**src/rtl/fetch_redirect.sv**
```systemverilog
// rtl/fetch_redirect.sv - PC register, fetch request and branch/jump redirect with flush shadow
module fetch_redirect #(
    parameter int            n            = 32,
    parameter logic [n-1:0]  RESET_PC     = '0,
    parameter int            FLUSH_CYCLES = 2
) (
    input  logic         clock,
    input  logic         reset,
    input  logic         stall,
    input  logic         imem_ready,
    input  logic         ex_valid,
    input  logic         ex_isbr,
    input  logic         ex_jump,
    input  logic         brnch,
    input  logic [n-1:0] ex_target,
    output logic [n-1:0] pc,
    output logic         imem_req,
    output logic         flush,
    output logic         exc_misalign,
    output logic         halted
);

    typedef enum logic [1:0] {
        RUN   = 2'd0,
        FLUSH = 2'd1,
        HALT  = 2'd2
    } state_t;

    // Shadow counter is loaded with one less than the flush length so that
    // reaching zero marks the last flushed cycle.
    localparam logic [2:0] CNT_INIT = 3'(FLUSH_CYCLES - 1);

    state_t     state;
    logic [2:0] cnt;
    logic       taken;
    logic       misaligned;
    logic       advance;

    // Redirect decision and sequential-fetch advance condition.
    always_comb begin
        taken      = ex_valid & ((ex_isbr & brnch) | ex_jump);
        misaligned = |ex_target[1:0];
        advance    = ~stall & imem_ready;
    end

    // Fetch request is dropped in HALT and while reset is held.
    always_comb begin
        imem_req = ~reset & (state != HALT);
        halted   = (state == HALT);
    end

    // PC, redirect/flush sequencing and trap handling.
    always_ff @(posedge clock) begin
        if (reset) begin
            state        <= RUN;
            pc           <= RESET_PC;
            flush        <= 1'b0;
            exc_misalign <= 1'b0;
            cnt          <= 3'd0;
        end else begin
            exc_misalign <= 1'b0;
            case (state)
                RUN: begin
                    if (taken && misaligned) begin
                        // Trap: pc stays on the fetch that was in flight.
                        exc_misalign <= 1'b1;
                        flush        <= 1'b0;
                        state        <= HALT;
                    end else if (taken) begin
                        // Redirect overrides stall and an unaccepted fetch.
                        pc    <= ex_target;
                        flush <= 1'b1;
                        cnt   <= CNT_INIT;
                        state <= FLUSH;
                    end else if (advance) begin
                        pc <= pc + n'(4);
                    end
                end
                FLUSH: begin
                    // Branches seen here are wrong-path and are ignored.
                    if (advance) begin
                        pc <= pc + n'(4);
                    end
                    if (cnt == 3'd0) begin
                        flush <= 1'b0;
                        state <= RUN;
                    end else begin
                        cnt <= cnt - 3'd1;
                    end
                end
                HALT: begin
                    flush <= 1'b0;
                end
                default: begin
                    flush <= 1'b0;
                    state <= HALT;
                end
            endcase
        end
    end

endmodule

```
**config.mk**
```make
export PLATFORM = ihp-sg13g2
export DESIGN_NAME = fetch_redirect
export DESIGN_NICKNAME = d
export VERILOG_FILES = /design/src/rtl/fetch_redirect.sv
export SDC_FILE = /design/constraint.sdc
export NUM_CORES = 1
export LEC_CHECK = 0
export BUFFER_PORTS_ARGS = -buffer_cell sg13g2_buf_1
export CAP_MARGIN = 10
export CORE_ASPECT_RATIO = 0.5
export CORE_MARGIN = 17
export CORE_UTILIZATION = 40
export CTS_BUF_LIST = sg13g2_buf_2 sg13g2_buf_4 sg13g2_buf_8
export CTS_CLUSTER_SIZE = 6
export DETAILED_ROUTE_END_ITERATION = 7
export GPL_TIMING_DRIVEN = 1
export PLACE_DENSITY = 0.6
export SYNTH_ARGS = -nofsm -noshare
export SYNTH_HDL_FRONTEND = slang
export SYNTH_SLANG_ARGS = --single-unit
```
**constraint.sdc**
```tcl
create_clock -name clock -period 2.84 [get_ports clock]
set_input_delay 0.284 -clock clock [delete_from_list [all_inputs] [get_ports clock]]
set_output_delay 0.284 -clock clock [all_outputs]
set_load 0.02 [all_outputs]
```
==> flow_summary.toml, run 1 <==
[run_status]
run_status = "completed"

[critical_path]
critPathMaxFanout = 8
worst_ep_required_time_ns = 2.89
reg2reg_from = "pc[4]"
crit_path_end_kind = "flop"
worst-r2r-setup-slack_ns = 1.02
setup.worst_path.start = "pc[4]"
worstRegToRegCells = 7
critPathCapture = "pc[31]"
sort_of_element_at_the_start_of_the_critical_path = "flop"
critical_path.reg2reg.endpoint = "pc[31]"
timing.critical_path.arrival_ns = 1.87
timing_worst_setup_path_type = "reg2reg"

[clock_tree]
cts_buffers = 9
clock_sink_count = 39
clock_tree_from_tritoncts = "built"
postCtsSetupRepairBufs = 0
hold_bufs_inserted_after_cts = 0
htree_num_levels = 3
clk_pin_slew_worst_paths_ns = 0.03
clock_tree.root_cell = "buf_8"
worst_case_clock_buffer_depth = 2
insertion_delay_ns = 0.18
post_cts_resized = 0

[grt]
grt_remaining_overflow = 0
grt_start_max_net_pins = 9
number_of_antenna_violations_at_the_first_check_in_global_routing = 0
via_count_of_the_first_global_routing_pass = 3041
grt_util_all_layers_pct = 8.030
wire_length_of_the_first_global_routing_pass_mm = 19.53

[synth]
post_synth_main_area_contributors = "dfrbpq_1 40%, o21ai_1 6.8%, a21oi_1 5.1%"
yosysTopAreaCellShare_pct = 39.54
synthesis.area_per_instance_um2 = 14.05
synthesis.area_mm2 = 0.004832
synth_top_cell_by_area = "dfrbpq_1"
synth_cell_types = 29
synth_warnings = 1
synth-seq-area-share_pct = 39.54
ys_seq_elements = 39
post_synth_inst_count = 344

[flow_run]
timing.max_cap.violations = 0

[floorplan]
placeable_core_region_mm2 = 0.01172
fp.dieArea_mm2 = 0.02116
die_width_um = 189.4
boundaryPins = 76
floorplan.initialDensity_pct = 41.22
rows = 20
tap-cell-count = 0
die_y_um = 111.7

[placed_design]
numPlacedInstances = 464
placement.io_buffers = 75
dpl-instance-area_mm2 = 0.005643
dp_hpwl_mm = 9.714
weighted_congestion_reported_at_the_end_of_routability_driven_placement = 0.5059

[power]
power_leakage_nw = 375.9
ir_drop_worst_vdd_mv = 4.024
power_frac_seq_pct = 58.7
p_clk_share_pct = 28.4
power_per_cell_area_mw_per_mm2 = 234.4
netSwitchingPower_mw = 0.2968
p_int_mw = 1.077
power.combinational.fraction_pct = 12.8
power.switching_fraction_pct = 21.60
totalPowerFinal_mw = 1.374

[detailed_routing]
route.vias.total = 2908
route.detailed.drc = 0
detail_route.first_pass.iterations = 4
drc_violation_total_after_the_first_tritonroute_iteration = 163
wire_per_inst_um = 25.79
drt.antenna.violating_nets = 0
post_drt_via_cell_ratio = 6.135
routed_wl_mm = 12.22

[cells_and_area]
final_antenna_diode_count = 0
multi_input_comb_area_mm2 = 0.002602
sequential_cell_area_mm2 = 0.001911
drive_gt1_share_pct = 2.532
final_design_area_no_fill_mm2 = 0.005861
layout-area-overhead-vs-synth_pct = 21.29
post-route-util_pct = 50.00
stdcell_count = 474
most_frequent_standard_cell_in_the_layout_excluding_fill_and_tap_cells = "buf_1"
mostFrequentLayoutCells = "104 x buf_1, 39 x dfrbpq_1, 39 x tiehi"
design.final.nets = 515
fillerInstances = 753

[timing]
final_setup_fails = 0
timing_max_transition_violations_final = 0
rsz0062_at_grt = "false"
finalHoldViolations = 0
tightestPinTransition_ns = 0.4889
min_period_ns = 1.821
fmaxAchievable_mhz = 549.1
layout_worst_path_cycle_share_pct = 64.12
drv_fanout = 0
fin_tns_setup_ns = 0
slew_headroom_pct = 80.50
fin_skew_ns = 0.005369

[hold_path]
worstHoldPathType = "in2reg"
-- final cells by class --
type	count	area share, %
clock buffers	9	3.622
clock inverters	1	0.09288
inverters	17	1.579
multi-input cells	265	44.40
flip-flops and latches	39	32.60
tie cells	39	4.830
repair buffers	104	12.88
-- stage by stage --
stage	worst slack (ns)	hold WS, ns
final	1.019	0.2665
after global routing	0.8136	0.2727
after CTS	1.043	0.2588
after detailed placement	1.046	0.2648
after global placement	1.131	0.2640
after floorplan	1.513	0.2586
-- metal layers --
layer,track usage (%),wire length [µm]
Metal5,0,0
Metal3,13.48,5810
Metal2,19.22,6131
Metal4,0.1749,281
-- cells in the mapped netlist --
cell and number:
nand3_1 22, buf_2 3, o21ai_1 36, or4_1 2
a21o_1 8, tiehi 1, mux2_1 2, nand2b_1 14
nor3_1 14, and4_1 5, buf_1 17, dfrbpq_1 39
or2_1 2, a22oi_1 7, nor4_1 9, a221oi_1 10
nand4_1 22, buf_8 1, a21oi_1 27, and2_1 20
nor2_1 30, nor2b_1 5, nand3b_1 4, buf_16 1
nor4_2 2, inv_1 17, nand2_1 15, and3_1 8
nor2_2 1
-- cell families (layout without fill, tap and decap cells) --
family                 count (synthesis)  after routing  share of synthesized area, %
and+or+nand+nor                      175            175                         34.59
other                                  1             39                        0.1502
muxes                                  2              2                        0.7511
DFF                                   39             39                         39.54
AOI/OAI and AO/OA                     88             88                         18.51
buffers and inverters                 39            131                         6.459
-- critical path, stage by stage (launching register included) --
cell	delay (ns)
dfrbpq_1	0.25
nand4_1	0.28
nor4_2	0.37
buf_1	0.23
buf_1	0.18
nand3b_1	0.14
mux2_1	0.16
nand3_1	0.08
-- power by group through the flow --
| stage | Combinational (mW) | Sequential (mW) | Clock (mW) |
|---|---|---|---|
| 4_1_cts | 0.176 | 0.807 | 0.401 |
| 2_1_floorplan | 0.0948 | 0.823 | 0 |
| 5_1_grt | 0.196 | 0.810 | 0.423 |
| 3_5_place_dp | 0.176 | 0.813 | 0 |
| 6_report | 0.176 | 0.807 | 0.391 |
| 3_3_place_gp | 0.173 | 0.811 | 0 |
-- worst min path at each step --
stage | to | cells past startpoint | slack, ns | from
after detailed placement | pc[0] | 1 | 0.26 | pc[0]
final | cnt[0] | 2 | 0.27 | reset
after global routing | cnt[1] | 2 | 0.27 | reset
after CTS | cnt[0] | 2 | 0.26 | reset
after floorplan | cnt[2] | 2 | 0.26 | cnt[2]
after global placement | pc[0] | 1 | 0.26 | pc[0]
-- flip-flops by register name, summed over array words and instances, names as in the netlist --
name          cells
flush             1
exc_misalign      1
cnt               3
pc               32
state             2
Note: power is estimated with default switching activity, not from simulation.
==> run 2, diff against run 1 <==
clock period = 1.8 ns   (was 2.84 ns; I/O delays follow)
==> run 2 against run 1 <==
Net effect:
- flip-flop and latch count stayed put
- clock skew is 0.0026 ns lower
- clock power is 54% higher
==> flow_summary.toml, run 2 (synthesized netlist as in run 1, its figures left out) <==
[detailed_routing]
route.vias.total = 2894
routed_wl_mm = 12.02
drc_violation_total_after_the_first_tritonroute_iteration = 153
routed-wl-metal4_um = 359
wire_per_inst_um = 24.99
post_drt_via_cell_ratio = 6.017
detail_route.wirelength.metal2_mm = 5.988
route.detailed.drc = 0
metal3_wirelength_mm = 5.640
drt.antenna.violating_nets = 0
detail_route.first_pass.iterations = 4
topRoutingLayerUsed = "Metal5"

[cells_and_area]
most_frequent_standard_cell_in_the_layout_excluding_fill_and_tap_cells = "buf_1"
largest_register_ffs = 32
biggestRegsByFlops = "pc x32, cnt x3, state x2"
drive_gt1_share_pct = 4.366
final_antenna_diode_count = 0
final_design_area_no_fill_mm2 = 0.005968
design.final.nets = 522
post-route-util_pct = 50.91
mostFrequentLayoutCells = "102 x buf_1, 39 x dfrbpq_1, 39 x tiehi"
layout-area-overhead-vs-synth_pct = 23.51
registers.top_by_ff_count = "pc"

[hold_path]
worstHoldPathType = "in2reg"
hp-start = "ex_target[25]"

[critical_path]
sort_of_element_at_the_start_of_the_critical_path = "flop"
critPathTopFamily = "simple AND/OR/NAND/NOR gates"
timing.critical_path.buf_inv = 1
timing.critical_path.arrival_ns = 1.57
crit_slowest_cell = "nor4_2"
setup.worst_path.start = "pc[4]"
worst-r2r-setup-slack_ns = 0.24
critPathMaxFanout = 8
crit_chain = "nand4_1 > nor4_2 > buf_2 > and3_1 > nor3_1 > nor4_1"
crit_path_end_kind = "flop"
reg2reg_from = "pc[4]"
timing.critical_path.slowest_cell_delay_ns = 0.35
timing_worst_setup_path_type = "reg2reg"
worst_ep_required_time_ns = 1.81

[placed_design]
weighted_congestion_reported_at_the_end_of_routability_driven_placement = 0.4756
dp_hpwl_mm = 9.641
placement.io_buffers = 75
dpl-instance-area_mm2 = 0.005750

[timing]
finalHoldViolations = 0
final_setup_fails = 0
rsz0062_at_grt = "false"
tightestPinTransition_ns = 0.5045
fin_skew_ns = 0.002721
timing_max_transition_violations_final = 0
fin_tns_setup_ns = 0
min_period_ns = 1.556
drv_fanout = 0
slew_headroom_pct = 79.88
fmaxAchievable_mhz = 642.6
layout_worst_path_cycle_share_pct = 86.46

[flow_run]
timing.max_cap.violations = 0

[floorplan]
placeable_core_region_mm2 = 0.01172
floorplan.initialDensity_pct = 41.22
boundaryPins = 76
die_y_um = 111.7
die_width_um = 189.4
fp.dieArea_mm2 = 0.02116
tap-cell-count = 0
rows = 20

[clock_tree]
insertion_delay_ns = 0.17
clock_tree.root_cell = "buf_8"
post_cts_resized = 0
clk_pin_slew_worst_paths_ns = 0.03
hold_bufs_inserted_after_cts = 0
htree_num_levels = 3
clock_sink_count = 39
worst_case_clock_buffer_depth = 2
clock_tree_from_tritoncts = "built"
postCtsSetupRepairBufs = 0
cts_buffers = 9

[grt]
number_of_antenna_violations_at_the_first_check_in_global_routing = 0
grt_remaining_overflow = 0
via_count_of_the_first_global_routing_pass = 2963
wire_length_of_the_first_global_routing_pass_mm = 18.85
grt_util_all_layers_pct = 7.843
grt_start_max_net_pins = 9

[power]
p_clk_share_pct = 27.9
power_leakage_nw = 372.8
netSwitchingPower_mw = 0.4557
ir_drop_worst_vdd_mv = 4.969
power_per_cell_area_mw_per_mm2 = 363.1
power.switching_fraction_pct = 21.03
power.combinational.fraction_pct = 13.4
p_int_mw = 1.710
power_frac_seq_pct = 58.8

[run_status]
run_status = "completed"
==> run 2: power by group through the flow <==
stage / combinational (mW) / clock, mW / sequential, mW
after floorplan: 0.149 / 0 / 1.30
after global placement: 0.287 / 0 / 1.28
after detailed placement: 0.288 / 0 / 1.28
after CTS: 0.290 / 0.622 / 1.27
after global routing: 0.322 / 0.655 / 1.28
final: 0.290 / 0.604 / 1.27
==> run 2: path summary, 6_finish.rpt <==
| kind | cells after the start | end |
|---|---|---|
| worst max-delay path | 6 | pc[23] |
| worst min-delay path | 3 | pc[25] |
| worst max register to register | 6 | pc[23] |
| worst min register to register | 1 | pc[0] |
==> run 2: stage by stage <==
step,hold slack (ns),cells,setup slack (ns),power [mW]
floorplan,0.2586,382,0.4728,1.449
global placement,0.2621,471,0.3104,1.567
detailed placement,0.2662,471,0.2362,1.571
CTS,0.1900,481,0.2226,2.185
global route,0.2032,481,0.09153,2.256
finish,0.2038,481,0.2438,2.167
==> run 2: layout make-up <==
type	count	area, µm²
Clock buffer	9	212.3
Clock inverter	1	5.443
Fill cell	741	5753
Inverter	17	92.53
Multi-Input combinational cell	265	2602
Sequential cell	39	1911
Tie cell	39	283.0
Timing Repair Buffer	111	861.8
==> run 2: tightest hold or removal path, stage by stage <==
cell and delay, ns:
buf_1 0.05, nand3_1 0.04, nand3_1 0.07
==> run 2: metal layers <==
layer   vias up  GRT usage (%)
Metal5        -              0
Metal4        2        0.08747
Metal3       70          13.25
Metal2     1293          18.74
Metal1     1529              -
==> run 3, diff against run 2 <==
BUFFER_PORTS_ARGS = unset   (was -buffer_cell sg13g2_buf_1)
DONT_BUFFER_PORTS = 1   (was unset)
PLACE_DENSITY = 0.52   (was 0.6)
==> run 3 against run 2 <==
Net effect:
- die area unchanged
- fmax increased by 5.5%
- clock power increased by 1%
- clock skew increased by 0.0023 ns
- sequential share of layout area increased by 2.9 points
- largest power group unchanged
- highest routed layer is now Metal4
==> flow_summary.toml, run 3 (synthesized netlist as in run 1, its figures left out) <==
[power]
netSwitchingPower_mw = 0.4455
ir_drop_worst_vdd_mv = 7.209
power_leakage_nw = 401.6
power_frac_seq_pct = 60.1
p_int_mw = 1.681
power.switching_fraction_pct = 20.95
power_per_cell_area_mw_per_mm2 = 389.1
p_clk_share_pct = 28.7
power.combinational.fraction_pct = 11.2
totalPowerFinal_mw = 2.127

[critical_path]
critPathMaxFanout = 8
critical_path.reg2reg.endpoint = "pc[31]"
reg2reg_from = "pc[11]"
worstRegToRegCells = 7
worst_ep_required_time_ns = 1.86
timing.critical_path.arrival_ns = 1.53
timing_worst_setup_path_type = "reg2reg"
crit_path_end_kind = "flop"
sort_of_element_at_the_start_of_the_critical_path = "flop"
worst-r2r-setup-slack_ns = 0.32

[timing]
rsz0062_at_grt = "false"
final_setup_fails = 0
layout_worst_path_cycle_share_pct = 81.97
min_period_ns = 1.476
holdWs_ns = 0.05839
setup_ws_ns = 0.3245
drv_fanout = 0
finalHoldViolations = 0
tightestPinTransition_ns = 0.4403
fin_tns_setup_ns = 0
fin_skew_ns = 0.004974
slew_headroom_pct = 82.44
fmaxAchievable_mhz = 677.7
timing_max_transition_violations_final = 0

[floorplan]
placeable_core_region_mm2 = 0.01172
floorplan.initialDensity_pct = 41.22
die_width_um = 189.4
boundaryPins = 76
tap-cell-count = 0
fp.dieArea_mm2 = 0.02116
rows = 20
die_y_um = 111.7

[clock_tree]
htree_num_levels = 3
hold_bufs_inserted_after_cts = 0
insertion_delay_ns = 0.18
worst_case_clock_buffer_depth = 2
clock_tree_from_tritoncts = "built"
clk_pin_slew_worst_paths_ns = 0.03
postCtsSetupRepairBufs = 0
clock_sink_count = 39
post_cts_resized = 0
cts_buffers = 9
clock_tree.root_cell = "buf_8"

[hold_path]
hp-start = "reset"
min_delay_path_depth = 1
worstHoldPathType = "in2reg"
destination_of_the_worst_hold_path = "cnt[0]"

[grt]
grt_start_max_net_pins = 36
grt_util_all_layers_pct = 7.993
number_of_antenna_violations_at_the_first_check_in_global_routing = 0
via_count_of_the_first_global_routing_pass = 2712
wire_length_of_the_first_global_routing_pass_mm = 18.73
grt_remaining_overflow = 0

[placed_design]
post-place-ws_ns = 0.3072
placement.io_buffers = 0
dp_hpwl_mm = 9.709
weighted_congestion_reported_at_the_end_of_routability_driven_placement = 0.4862

[detailed_routing]
drt.antenna.violating_nets = 0
route.detailed.drc = 0
detail_route.first_pass.iterations = 4
post_drt_via_cell_ratio = 6.348
drc_violation_total_after_the_first_tritonroute_iteration = 173
wire_per_inst_um = 29.46
route.vias.total = 2660
routed_wl_mm = 12.34

[cells_and_area]
biggestRegsByFlops = "pc x32, cnt x3, state x2"
design.final.nets = 460
drive_gt1_share_pct = 3.580
registers.top_by_ff_count = "pc"
final_antenna_diode_count = 0
mostFrequentLayoutCells = "46 x buf_1, 39 x dfrbpq_1, 39 x tiehi"
layout-area-overhead-vs-synth_pct = 13.14
most_frequent_standard_cell_in_the_layout_excluding_fill_and_tap_cells = "buf_1"
largest_register_ffs = 32

[flow_run]
timing.max_cap.violations = 0

[run_status]
run_status = "completed"
[run 3: cell types whose count changed in the layout (fill, tap and decap cells not counted), sizes merged]
cell / before / now
buf: 120 / 58
[run 3: worst max path at each step]
| stage | end | cells after the start | start | slack [ns] |
|---|---|---|---|---|
| after global routing | pc[31] | 7 | pc[11] | 0.16 |
| final | pc[31] | 7 | pc[11] | 0.32 |
| after floorplan | pc[29] | 7 | pc[4] | 0.47 |
| after global placement | pc[31] | 7 | pc[11] | 0.33 |
| after CTS | pc[31] | 7 | pc[11] | 0.30 |
| after detailed placement | pc[31] | 7 | pc[11] | 0.31 |
[run 3: final cells by class]
type,count,area (µm²)
clock buffers,9,212.3
clock inverters,1,5.443
fillers,751,6254
inverters,17,92.53
multi-input cells,265,2602
flip-flops and latches,39,1911
tie cells,39,283.0
repair buffers,49,361.1
[run 3: worst max-delay path, stage by stage (launching register included)]
cell and delay (ns):
dfrbpq_1 0.18, nand4_1 0.22, nor4_2 0.29, buf_2 0.19, buf_1 0.13, nand3b_1 0.12
mux2_1 0.16, nand3_1 0.07
[run 3: metrics by stage]
stage	instance area (µm²)	instances	utilization, %
after detailed placement	5249	409	44.78
after global routing	5467	419	46.64
final	5467	419	46.64
after CTS	5467	419	46.64
after global placement	5249	409	44.78
after floorplan	5108	382	-
[run 3: power by group through the flow]
| stage | Sequential, mW | Combinational (mW) | Clock (mW) |
|---|---|---|---|
| floorplan | 1.30 | 0.149 | 0 |
| detailed placement | 1.29 | 0.236 | 0 |
| CTS | 1.28 | 0.237 | 0.623 |
| global route | 1.28 | 0.266 | 0.659 |
| finish | 1.28 | 0.238 | 0.611 |
| global placement | 1.29 | 0.234 | 0 |
[run 3: routing by layer]
| layer | wire length, µm | share of wire, % | global-route usage [%] |
|---|---|---|---|
| Metal5 | 0 | 0 | 0 |
| Metal4 | 178 | 1.4 | 0 |
| Metal3 | 6120 | 50 | 14.31 |
| Metal2 | 6043 | 49 | 18.11 |
